$ cat config.mk
export PLATFORM = ihp-sg13g2
export DESIGN_NAME = req_encoder4_flat
export DESIGN_NICKNAME = d
export VERILOG_FILES = /design/src/rtl/req_enc_pkg.sv /design/src/rtl/req_encoder4_if.sv /design/src/rtl/req_encoder4_prio_enc4.sv /design/src/rtl/req_encoder4.sv /design/src/flat_wrapper.sv
export SDC_FILE = /design/constraint.sdc
export NUM_CORES = 1
export LEC_CHECK = 0
export BUFFER_PORTS_ARGS = -buffer_cell sg13g2_buf_2
export CORE_AREA = 24 24 87 90
export DETAILED_ROUTE_END_ITERATION = 8
export DIE_AREA = 0 0 111 114
export PLACE_DENSITY = 0.32
export RECOVER_POWER = 50
export SETUP_SLACK_MARGIN = 0.1
export SLEW_MARGIN = 30
export SYNTH_ARGS = -nofsm -noshare
export SYNTH_HDL_FRONTEND = slang
export SYNTH_HIERARCHICAL = 1
export SYNTH_SLANG_ARGS = --single-unit
export TNS_END_PERCENT = 100
$ cat constraint.sdc
create_clock -name clk -period 1.2 [get_ports clk]
set_input_delay 0.18 -clock clk [delete_from_list [all_inputs] [get_ports clk]]
set_output_delay 0.18 -clock clk [all_outputs]
set_load 0.01 [all_outputs]
$ cat src/rtl/req_enc_pkg.sv
// req_enc_pkg: shared types and constants for the 4-to-2 request encoder
package req_enc_pkg;
    localparam int NUM_REQ = 4;
    typedef logic [1:0] code_t;
    typedef logic [NUM_REQ-1:0] req_t;
    typedef enum logic {IDLE, OUT} state_t;
endpackage

$ cat src/rtl/req_encoder4_if.sv
// req_encoder4_if: request capture and code handshake bundle
interface req_encoder4_if;
    import req_enc_pkg::*;
    logic en;
    req_t req;
    logic ready;
    code_t code;
    logic valid;
    req_t pending;
    logic busy;
    modport master (output en, req, ready, input code, valid, pending, busy);
    modport slave (input en, req, ready, output code, valid, pending, busy);
endinterface

$ cat src/rtl/req_encoder4_prio_enc4.sv
// prio_enc4: picks one set bit; fixed priority (bit 3 first) or upward wrap from start.
// ROUND_ROBIN_EN selects the wrap search; otherwise start is ignored.
module prio_enc4
    import req_enc_pkg::*;
(
    input  req_t  vec,
    input  code_t start,
    output logic  found,
    output code_t idx
);
`ifdef ROUND_ROBIN_EN
    // Walk the search order backwards so the earliest hit is the last written.
    always_comb begin
        found = 1'b0;
        idx = '0;
        for (int k = NUM_REQ - 1; k >= 0; k--)
            if (vec[start + code_t'(k)]) begin
                found = 1'b1;
                idx = start + code_t'(k);
            end
    end
`else
    logic unused_start;
    assign unused_start = ^start;
    always_comb begin
        found = 1'b0;
        idx = '0;
        for (int k = 0; k < NUM_REQ; k++)
            if (vec[k]) begin
                found = 1'b1;
                idx = code_t'(k);
            end
    end
`endif
endmodule

$ cat src/rtl/req_encoder4.sv
// req_encoder4: collects request lines and issues one 2-bit code per handshake.
// ROUND_ROBIN_EN switches selection from fixed priority to round-robin.
module req_encoder4
    import req_enc_pkg::*;
(
    input logic clk,
    input logic rst,
    req_encoder4_if.slave bus
);
    state_t state, state_next;
    code_t  code_q, idx, start;
    req_t   pend_q, clr;
    logic   found, load;

`ifdef ROUND_ROBIN_EN
    code_t ptr;
    always_ff @(posedge clk)
        ptr <= rst ? 2'd3 : (load && found) ? idx : ptr;
    assign start = ptr + 2'd1;
`else
    assign start = '0;
`endif

    prio_enc4 u_prio (.vec(pend_q), .start(start), .found(found), .idx(idx));

    assign load = (state == IDLE) || bus.ready;
    assign clr = (load && found) ? req_t'(1) << idx : '0;

    always_ff @(posedge clk)
        state <= rst ? IDLE : state_next;

    always_comb
        state_next = load ? (found ? OUT : IDLE) : state;

    // A req bit arriving as its pending bit retires wins, so it is granted again.
    always_ff @(posedge clk) begin
        if (rst) begin
            code_q <= '0;
            pend_q <= '0;
        end else begin
            code_q <= (load && found) ? idx : code_q;
            pend_q <= (pend_q & ~clr) | (bus.en ? bus.req : '0);
        end
    end

    always_comb begin
        bus.valid = state == OUT;
        bus.code = code_q;
        bus.pending = pend_q;
        bus.busy = (state == OUT) | (|pend_q);
    end
endmodule

$ cat src/flat_wrapper.sv
// flat-port wrapper written by rule: the top's interface ports become plain ports
module req_encoder4_flat import req_enc_pkg::*;
  (clk, rst, bus_en, bus_req, bus_ready, bus_code, bus_valid, bus_pending, bus_busy);
  req_encoder4_if bus_i ();
  input logic clk;
  input logic rst;
  input wire logic [$bits(bus_i.en)-1:0] bus_en;
  input wire logic [$bits(bus_i.req)-1:0] bus_req;
  input wire logic [$bits(bus_i.ready)-1:0] bus_ready;
  output wire logic [$bits(bus_i.code)-1:0] bus_code;
  output wire logic [$bits(bus_i.valid)-1:0] bus_valid;
  output wire logic [$bits(bus_i.pending)-1:0] bus_pending;
  output wire logic [$bits(bus_i.busy)-1:0] bus_busy;
  assign bus_i.en = bus_en;
  assign bus_i.req = bus_req;
  assign bus_i.ready = bus_ready;
  assign bus_code = bus_i.code;
  assign bus_valid = bus_i.valid;
  assign bus_pending = bus_i.pending;
  assign bus_busy = bus_i.busy;
  req_encoder4 u_core (.clk(clk), .rst(rst), .bus(bus_i));
endmodule
# [Yosys cells after proc, flatten, opt, wreduce, memory -nomap -nowiden]
# Cells that the tools add are included.
[totals] register_bits=7 latch_bits=0 mem_bits_ro=0 word_cells=22 memories=0 mem_bits_rw=0 inputBits=8 out_inout_bits=8
[classes] eq_ne=0 multipliers=0 addsub=0 reduce_logical=3 n_lt_le_gt_ge=0 bitwise_logic=5 shift=1 mux=10 n_div=0
[ops] cell="4-bit two-way mux" count=2
[ops] cell="1-bit two-way mux" count=6
[ops] cell="4-bit bitwise AND" count=1
[ops] cell="2-bit two-way mux" count=2
[ops] cell="4-bit NOT" count=1
[ops] cell="4-bit OR" count=1
[ops] cell="4-bit OR reduction" count=1
[ops] cell="1-bit by 2-bit << shifter with 4-bit output, first input constant" count=1
[ops] cell="1-bit logical AND" count=1
[ops] cell="1-bit logical OR" count=1
[ops] cell="1-bit NOT" count=1
[ops] cell="1-bit OR" count=1

# [Depth between registers and ports, before layout]
# Gate-level depths: netlist of the first run.
[depth] depth_word=9 mapped_depth=5 depth_no_buf=5

# [Hierarchy]
# Netlist of the first run, hierarchy kept.
[modules_own_cells] mod="req_encoder4" instances=1 cells_each=40 seq_area_each_um2=342.9 area_each_um2=635.0
[modules_own_cells] mod="prio_enc4" instances=1 cells_each=4 seq_area_each_um2=0.0 area_each_um2=39.9

# [Worst setup path before layout of the first run]
# No wires, ideal clock.
[synth_path] path_kind="reg2reg" start="register u_core.pend_q[2], in the netlist u_core/bus.pending[2]" end="register u_core.pend_q[3], in the netlist u_core/bus.pending[3]" arrival_ns=0.695 stages_incl_launch_ff=6 period_less_slack_ns=0.819 setup_time_ns=0.124 required_ns=1.076 path_buffers=0 path_slack_ns=0.381 cell_sequence="dfrbpq_1 > or2_1 > or3_1 > nand2_1 > nor4_1 > nor3_1"
[synth_via] elab_chain_len=7 elab_cells_between_ends=10 cone_classes="shift: 1; mux: 5; bitwise: 3; reduce/logical: 1"
[synth_lines] element="from (decl)" line="req_encoder4.sv:12" text="req_t pend_q, clr;"
[synth_lines] element="from (signal assigned)" line="req_encoder4.sv:42" text="pend_q <= (pend_q & ~clr) | (bus.en ? bus.req : '0);"
[synth_lines] element="2-bit two-way mux (2 in series)" line="req_encoder4_prio_enc4.sv:29" text="if (vec[k]) begin"
[synth_lines] element="net u_core.idx[1]" line="req_encoder4.sv:11" text="code_t code_q, idx, start;"
[synth_lines] element="1-bit by 2-bit << shifter with 4-bit output" line="req_encoder4.sv:27" text="assign clr = (load && found) ? req_t'(1) << idx : '0;"
[synth_lines] element="4-bit two-way mux" line="req_encoder4.sv:27"
[synth_lines] element="4-bit NOT" line="req_encoder4.sv:42"
[synth_lines] element="4-bit bitwise AND" line="req_encoder4.sv:42"
[synth_lines] element="4-bit OR" line="req_encoder4.sv:42"
# The timed path passes the listed nets, and every way through them passes these cells.
# A chain may end at the register's enable or synchronous reset.

# [Final worst setup path of the first run]
[layout_path] start="register u_core.pend_q[2], in the netlist u_core/bus.pending[2]" end="output bus_busy"
[layout_via] elab_chain_len=2
[layout_lines] element="4-bit OR reduction" line="req_encoder4.sv:50" text="bus.busy = (state == OUT) | (|pend_q);"
[layout_lines] element="1-bit OR" line="req_encoder4.sv:50"
[layout_lines] element="to (decl)" line="flat_wrapper.sv:13" text="output wire logic [$bits(bus_i.busy)-1:0] bus_busy;"
# No other way between the ends.

==> flow_metrics.py, run 1 <==
metrics = {
    "setup_path": {
        "cp_slowest_cell": "dfrbpq_1",
        "crit_required_ns": 1.02,
        "cp_max_fo": 5,
        "cpPeakStageDelay_ns": 0.22,
        "end_kind": "output pin",
        "worstReg2RegStart": "u_core/bus.pending[2]$_SDFF_PP0_",
        "crit_type": "reg -> out",
        "critPathArrivalTime_ns": 0.77,
        "cp-start-kind": "flip-flop",
        "path_cells": "nor4_1, nand2b_1, buf_2",
        "r2r_slack_ns": 0.29,
        "crit_start": "u_core/bus.pending[2]$_SDFF_PP0_",
    },
    "die": {
        "tap_cells": 0,
        "die_area_mm2": 0.01265,
        "rows": 16,
        "start_util_pct": 17.56,
        "die_h_um": 114,
        "coreArea_mm2": 0.003803,
        "die_x_um": 111,
        "io_pins": 16,
    },
    "final_layout": {
        "fin_nets": 77,
        "fill_cells": 292,
        "antenna_cells": 0,
        "multi_input_area_um2": 301.2,
        "areaGrowthSynthToFinish_pct": 29.89,
        "seq_area_um2": 342.9,
        "final_cell_mix": "11 x buf_2, 7 x buf_1, 7 x dfrbpq_1, 7 x tiehi, 5 x nor4_1",
        "layout_commonest_cell": "buf_2",
        "finish.utilization_pct": 22.81,
        "drive_gt1_share_pct": 17.65,
    },
    "global_routing": {
        "overflow": 0,
        "grt_pass1_vias": 394,
        "grt_max_degree": 8,
        "grt_antenna_before_repair": 0,
        "track_usage_pct": 2.087,
        "grt_pass1_wl_um": 2592,
    },
    "routing": {
        "dr.pass1.iters": 5,
        "drt_wl_total_um": 1701,
        "drt-metal2-wl_um": 926,
        "metal4WireLength_um": 4,
        "viasPerCell": 5.088,
        "postRouteAntennaNets": 0,
        "wl_per_cell_um": 25.01,
        "wl_metal3_um": 770,
        "drt_iter0_markers": 23,
        "highest_layer": "Metal4",
        "drc_errors": 0,
        "vias": 346,
    },
    "timing": {
        "drv_fanout": 0,
        "setup_violations": 0,
        "slew_violations": 0,
        "fin_skew_ns": 0.002213,
        "setup_tns_ns": 0,
        "hold_viol_final": 0,
        "rsz0062_at_grt": "false",
        "max_clock_freq_mhz": 1055,
        "slew-limit-headroom_pct": 92.78,
        "min_period_over_period_pct": 78.99,
        "fin_crit_ns": 0.9479,
        "worst_pin_slew_ns": 0.1810,
    },
    "place": {
        "gp_congestion": 0.4976,
        "portBuffers": 15,
        "hpwl_um": 1395,
    },
    "power_and_ir_drop": {
        "power_w": 0.0005672,
        "p_leak_nw": 182.6,
        "peakVddDrop_mv": 2.884,
        "power_density_mw_per_mm2": 654.0,
    },
    "cts": {
        "cts_resized": 0,
        "cts_made_buffers": 3,
        "cts.htree.levels": 1,
        "hold_buffers": 0,
        "cts_sinks": 7,
        "clkLatencyLatePin_ns": 0.16,
        "post-cts-setup-buffers": 0,
        "cts_root_buf": "buf_2",
        "clock_path_buffers": 2,
        "tritoncts": "done",
        "clkTransAtPathRegs_ns": 0.06,
    },
    "worst_hold_path": {
        "hold_path_startpoint": "rst",
        "hp-class": "in -> reg",
    },
    "logic_synthesis": {
        "synth.avg_cell_area_um2": 15.53,
        "syn_area_um2": 667.7,
        "yosys_warnings": 5,
        "syn_inst": 43,
    },
    "run_status": {
        "status": "finished, final reports clean",
    },
    "flow_run": {
        "maxCapViolCount": 0,
    },
}
[flip-flops by register name, summed over array words and instances (netlist names)]
| register | flops |
|---|---|
| u_core/bus.pending | 4 |
| u_core/bus.code | 2 |
| u_core/bus.valid | 1 |
[through the flow]
step / cell area, µm² / cells / hold slack [ns] / setup WS, ns
after floorplan: 711.2 / 49 / 0.2327 / 0.3814
after global placement: 847.3 / 64 / 0.3028 / 0.3134
after detailed placement: 847.3 / 64 / 0.3041 / 0.3231
after CTS: 880.0 / 68 / 0.1999 / 0.2387
after global routing: 867.3 / 68 / 0.1949 / 0.1741
final: 867.3 / 68 / 0.1888 / 0.2521
[final cells by class]
class | count | share of cell area [%]
sequential | 7 | 39.54
timing repair buffer | 15 | 14.23
clock inverter | 1 | 0.6276
inverter | 3 | 1.883
multi-input combinational | 32 | 34.73
clock buffer | 3 | 3.138
tie | 7 | 5.858
[per-layer routing]
| layer | track usage (%) | up-vias |
|---|---|---|
| Metal1 | - | 196 |
| Metal2 | 5.168 | 146 |
| Metal3 | 3.410 | 4 |
| Metal4 | 0 | 0 |
| Metal5 | 0 | - |
[where the power goes]
part,total (W),switching (W),internal (W)
combinational,0.0000939,0.0000515,0.0000423
sequential,0.000351,0.0000111,0.000340
clock,0.000122,0.0000698,0.0000523
[worst paths after layout]
check                                                        end  cells past startpoint
worst max-delay path                                    bus_busy                      3
worst max register to register  u_core/bus.pending[3]$_SDFF_PP0_                      5
worst min-delay path             u_core/bus.code[1]$_SDFFE_PP0P_                      2
worst min register to register   u_core/bus.code[1]$_SDFFE_PP0P_                      2
[critical path: cells and delay by family, from the launching register on]
kind / cells / cell delay [ns]
DFF: 1 / 0.22
and+or+nand+nor: 2 / 0.30
buffers and inverters: 1 / 0.09
No activity file was read; power rests on OpenSTA's default activity.
==> run 2, diff against run 1 <==
ABC_AREA = 1   (was unset)
PLACE_DENSITY = 0.34   (was 0.32)
clock period = 0.8 ns   (was 1.2 ns; I/O delays follow)
==> run 2 against run 1 <==
Sequential cell count stayed put. Area after synthesis is 5.4% higher. Count of clock-buffer cells in the layout stayed put. Clock skew is 0.0010 ns lower. Non-clock buffer count is 8 higher. First-iteration DRC count is 17% lower. Wire length is 3.2% lower. Clock power is 32% higher. Synthesized cell count is 12% higher. Utilization is 4.7 points higher. Sequential share of layout area is 6.0 points lower. Critical path type is now reg -> reg. Highest routed layer unchanged.
==> flow_metrics.py, run 2 <==
metrics = {
    "routing": {
        "dr.pass1.iters": 4,
        "drt_iter0_markers": 19,
        "drc_errors": 0,
        "postRouteAntennaNets": 0,
        "vias": 384,
        "wl_per_cell_um": 20.33,
        "drt_wl_total_um": 1647,
        "viasPerCell": 4.741,
    },
    "cts": {
        "clock_path_buffers": 2,
        "cts_made_buffers": 3,
        "clkLatencyLatePin_ns": 0.15,
        "tritoncts": "done",
        "hold_buffers": 0,
        "cts_sinks": 7,
        "cts_root_buf": "buf_2",
        "clkTransAtPathRegs_ns": 0.05,
        "cts.htree.levels": 1,
    },
    "final_layout": {
        "largest_register_ffs": 4,
        "fin_nets": 90,
        "layout_commonest_cell": "buf_2",
        "areaGrowthSynthToFinish_pct": 48.45,
        "fin_cells": 81,
        "drive_gt1_share_pct": 53.09,
        "final_cell_mix": "16 x buf_2, 9 x nand2_1, 8 x buf_1",
        "finish.utilization_pct": 27.48,
        "antenna_cells": 0,
    },
    "global_routing": {
        "track_usage_pct": 1.906,
        "overflow": 0,
        "grt_max_degree": 8,
        "grt_pass1_vias": 395,
        "grt_pass1_wl_um": 2412,
        "grt_antenna_before_repair": 0,
    },
    "die": {
        "die_x_um": 111,
        "die_area_mm2": 0.01265,
        "coreArea_mm2": 0.003803,
        "io_pins": 16,
        "start_util_pct": 18.51,
        "rows": 16,
        "die_h_um": 114,
        "tap_cells": 0,
    },
    "setup_path": {
        "cp_slowest_cell": "dfrbpq_2",
        "cp-start-kind": "flip-flop",
        "crit_buf_inv": 1,
        "path_delay_family": "simple AND/OR/NAND/NOR gates",
        "cpPeakStageDelay_ns": 0.19,
        "crit_type": "reg -> reg",
        "crit_required_ns": 0.83,
        "path_cells": "buf_1, nor2_2, nand2_2, nand2_2, nor2_2, nor3_2",
        "critPathArrivalTime_ns": 0.80,
        "cp_max_fo": 5,
        "end_kind": "flip-flop",
    },
    "power_and_ir_drop": {
        "p_leak_nw": 175.4,
        "p_clk_share_pct": 18.0,
        "power_density_mw_per_mm2": 851.4,
        "peakVddDrop_mv": 3.961,
        "swShare_pct": 23.00,
        "switchingPower_w": 0.0002046,
        "pwr-share-comb_pct": 21.5,
        "p_seq_share_pct": 60.5,
        "intPower_w": 0.0006850,
    },
    "place": {
        "gp_congestion": 0.4920,
        "portBuffers": 15,
        "hpwl_um": 1329,
        "place_ws_ns": 0.05503,
        "dpl.cell_count": 71,
    },
    "timing": {
        "max_clock_freq_mhz": 1295,
        "hold_viol_final": 0,
        "hold_ws_ns": 0.1472,
        "drv_fanout": 0,
        "setup_slack_ns": 0.02759,
        "fin_skew_ns": 0.001180,
        "rsz0062_at_grt": "true",
        "slew_violations": 0,
        "fin_crit_ns": 0.7724,
        "slew-limit-headroom_pct": 95.79,
        "setup_tns_ns": 0,
        "min_period_over_period_pct": 96.55,
        "setup_violations": 0,
        "worst_pin_slew_ns": 0.1057,
    },
    "worst_hold_path": {
        "hp-class": "in -> reg",
    },
    "flow_run": {
        "maxCapViolCount": 0,
    },
    "logic_synthesis": {
        "syn_inst": 48,
        "synth.avg_cell_area_um2": 14.67,
        "syn_area_um2": 704.0,
        "yosys_warnings": 5,
    },
    "run_status": {
        "status": "finished, final reports clean",
    },
}
[run 2: what timing repair did]
item | 4_1_cts | 5_1_grt
pin swaps | 6 | 7
gates resized for setup | 12 | 4
gates cloned | 0 | 0
setup endpoints to repair | 7 | 10
setup buffers | 3 | 3
[run 2: through the flow]
step | power [W] | instance area, µm²
floorplan | 0.0006328 | 753.0
global placement | 0.0007054 | 903.6
detailed placement | 0.0007029 | 903.6
CTS | 0.0008859 | 990.7
global route | 0.0009454 | 1045
finish | 0.0008898 | 1045
[run 2: tightest hold or removal path: stages]
cell and delay (ns):
buf_2 0.06, nand2_1 0.03, a21oi_1 0.05
[run 2: final timing paths]
check,endpoint,cells after the start,slack [ns],from
hold reg to reg,u_core/bus.code[1]$_SDFFE_PP0P_,2,0.31,u_core/bus.code[1]$_SDFFE_PP0P_
setup / recovery,u_core/bus.code[0]$_SDFFE_PP0P_,6,0.03,u_core/bus.pending[3]$_SDFF_PP0_
hold / removal,u_core/bus.pending[3]$_SDFF_PP0_,3,0.15,bus_req[3]
setup reg to reg,u_core/bus.code[0]$_SDFFE_PP0P_,6,0.03,u_core/bus.pending[3]$_SDFF_PP0_
[run 2: routing by layer]
layer | track usage, % | share of wire (%) | wire (µm)
Metal2 | 4.628 | 55 | 901
Metal3 | 3.183 | 45 | 735
Metal4 | 0 | 0.61 | 10
Metal5 | 0 | 0 | 0
[run 2: cell type report]
cell class	instances	area [µm²]
multi-input combinational	33	335.7
clock buffer	3	27.22
clock inverter	1	5.443
timing repair buffer	23	223.2
tie	7	50.80
fill	276	2758
inverter	7	52.62
sequential	7	350.2
[run 2: power groups by stage]
stage / logic, W / clock network [W] / registers (W)
global route: 0.000213 / 0.000192 / 0.000540
CTS: 0.000179 / 0.000169 / 0.000539
global placement: 0.000164 / 0 / 0.000542
floorplan: 0.0000881 / 0 / 0.000545
detailed placement: 0.000162 / 0 / 0.000541
finish: 0.000191 / 0.000161 / 0.000538
==> run 3, diff against run 2 <==
CTS_BUF_LIST = sg13g2_buf_16   (was unset)
PLACE_DENSITY = 0.33   (was 0.34)
clock period = 1 ns   (was 0.8 ns; I/O delays follow)
==> run 3 against run 2 <==
Fmax is essentially flat. Setup slack gained 0.20 ns. Total power grew 23%. Utilization shrank 0.72 points. Clock skew shrank 0.00050 ns. First-iteration DRC count shrank 26%. Register-to-register slack gained 0.20 ns. Hold slack gained 0.066 ns. Combinational power shrank 38%. Sequential share of layout area grew 0.36 points. Wire length shrank 2.2%. Via count shrank 10%. Largest cell class unchanged. Largest power group is now the clock network.
==> flow_metrics.py, run 3 (same netlist as run 2, synthesis figures left out) <==
metrics = {
    "setup_path": {
        "critPathArrivalTime_ns": 0.77,
        "crit_start": "u_core/bus.pending[2]$_SDFF_PP0_",
        "r2r_slack_ns": 0.23,
        "worstReg2RegStart": "u_core/bus.pending[2]$_SDFF_PP0_",
        "worstRegToRegCells": 7,
        "crit_required_ns": 1.00,
        "cp_max_fo": 5,
        "regToRegEndpoint": "u_core/bus.pending[2]$_SDFF_PP0_",
        "end_kind": "flip-flop",
        "cp-start-kind": "flip-flop",
        "crit_type": "reg -> reg",
    },
    "final_layout": {
        "largest_register_ffs": 4,
        "areaGrowthSynthToFinish_pct": 44.59,
        "fill_cells": 275,
        "fin_nets": 82,
        "layout_commonest_cell": "nand2_1",
        "drive_gt1_share_pct": 32.88,
        "final_cell_mix": "10 x nand2_1, 8 x buf_2, 7 x buf_1, 7 x tiehi",
        "finish.utilization_pct": 26.77,
        "antenna_cells": 0,
    },
    "routing": {
        "metal4WireLength_um": 0,
        "viasPerCell": 4.712,
        "wl_metal3_um": 649,
        "dr.pass1.iters": 2,
        "drc_errors": 0,
        "drt_wl_total_um": 1611,
        "drt_iter0_markers": 14,
        "drt-metal2-wl_um": 961,
        "vias": 344,
        "wl_per_cell_um": 22.07,
        "postRouteAntennaNets": 0,
    },
    "global_routing": {
        "use_metal3_pct": 2.842,
        "overflow": 0,
        "grt_util_metal2_pct": 5.669,
        "grt_pass1_vias": 381,
        "busiest_layer": "Metal2",
        "grt_pass1_wl_um": 2520,
        "grtUsagemetal4_pct": 0,
        "grt_antenna_before_repair": 0,
        "track_usage_pct": 2.030,
        "grt_max_degree": 8,
    },
    "die": {
        "die_x_um": 111,
        "die_area_mm2": 0.01265,
        "io_pins": 16,
        "tap_cells": 0,
        "start_util_pct": 18.51,
        "die_h_um": 114,
        "rows": 16,
        "coreArea_mm2": 0.003803,
    },
    "power_and_ir_drop": {
        "power_w": 0.001099,
        "intPower_w": 0.0009010,
        "switchingPower_w": 0.0001975,
        "p_leak_nw": 177.9,
        "pwr-share-comb_pct": 10.8,
        "peakVddDrop_mv": 2.795,
        "p_seq_share_pct": 39.1,
        "p_clk_share_pct": 50.1,
        "swShare_pct": 17.98,
        "power_density_mw_per_mm2": 1079,
    },
    "timing": {
        "setup_violations": 0,
        "drv_fanout": 0,
        "fin_crit_ns": 0.7719,
        "rsz0062_at_grt": "false",
        "setup_tns_ns": 0,
        "fin_skew_ns": 0.0006751,
        "slew_violations": 0,
        "worst_pin_slew_ns": 0.1117,
        "slew-limit-headroom_pct": 95.55,
        "setup_slack_ns": 0.2281,
        "min_period_over_period_pct": 77.19,
        "hold_ws_ns": 0.2133,
        "max_clock_freq_mhz": 1296,
        "hold_viol_final": 0,
    },
    "worst_hold_path": {
        "hold_path_startpoint": "bus_req[0]",
        "whs_endpoint": "u_core/bus.pending[0]$_SDFF_PP0_",
        "hold_path_depth": 3,
        "hp-class": "in -> reg",
    },
    "cts": {
        "cts_made_buffers": 3,
        "clock_path_buffers": 2,
        "clkLatencyLatePin_ns": 0.12,
        "clkTransAtPathRegs_ns": 0.02,
        "cts_root_buf": "buf_16",
        "cts_sinks": 7,
        "cts.htree.levels": 1,
        "tritoncts": "done",
    },
    "place": {
        "hpwl_um": 1303,
        "gp_congestion": 0.4878,
        "place_ws_ns": 0.1464,
        "portBuffers": 15,
    },
    "run_status": {
        "status": "finished, final reports clean",
    },
    "flow_run": {
        "maxCapViolCount": 0,
    },
}
-- run 3: metrics by stage --
step	cells	instance area, µm²
finish	73	1018
global route	73	1018
CTS	73	1025
detailed placement	69	883.6
floorplan	54	747.5
global placement	69	883.6
-- run 3: critical path: stages (launching register included) --
cell      delay, ns
dfrbpq_2       0.20
inv_1          0.04
nand2_1        0.04
nand2_2        0.07
inv_1          0.06
nand4_1        0.13
nand2_1        0.05
a21oi_1        0.05
-- run 3: what timing repair did --
item,in CTS,in global routing
endpoints found under the setup margin,0,2
setup buffers,0,0
gates resized for setup,0,2
hold buffers,0,0
-- run 3: layout make-up --
cell class                 instances  area (µm²)  share of cell area, %
tie                                7       50.80                  4.991
inverter                           7       45.36                  4.456
clock buffer                       3       136.1                  13.37
clock inverter                     1       5.443                 0.5348
timing repair buffer              15       123.4                  12.12
sequential                         7       344.7                  33.87
multi-input combinational         33       312.1                  30.66
-- run 3: power groups by stage --
stage	Clock [W]	Sequential, W	Combinational (W)
6_report	0.000550	0.000430	0.000119
5_1_grt	0.000579	0.000433	0.000138
4_1_cts	0.000562	0.000430	0.000127
3_5_place_dp	0	0.000432	0.000126
3_3_place_gp	0	0.000432	0.000128
2_1_floorplan	0	0.000435	0.0000694
-- run 3: worst max path at each step --
stage	slack, ns	cells after the start	to
after floorplan	0.24	7	u_core/bus.pending[2]$_SDFF_PP0_
after global placement	0.15	7	u_core/bus.pending[0]$_SDFF_PP0_
after detailed placement	0.15	7	u_core/bus.pending[0]$_SDFF_PP0_
after CTS	0.14	7	u_core/bus.pending[0]$_SDFF_PP0_
after global routing	0.13	3	bus_busy
final	0.23	7	u_core/bus.pending[2]$_SDFF_PP0_
-- run 3: routing by layer --
layer,up-vias,share of wire (%)
Metal2,142,60
Metal5,-,0
Metal1,202,-
Metal4,0,0
Metal3,0,40
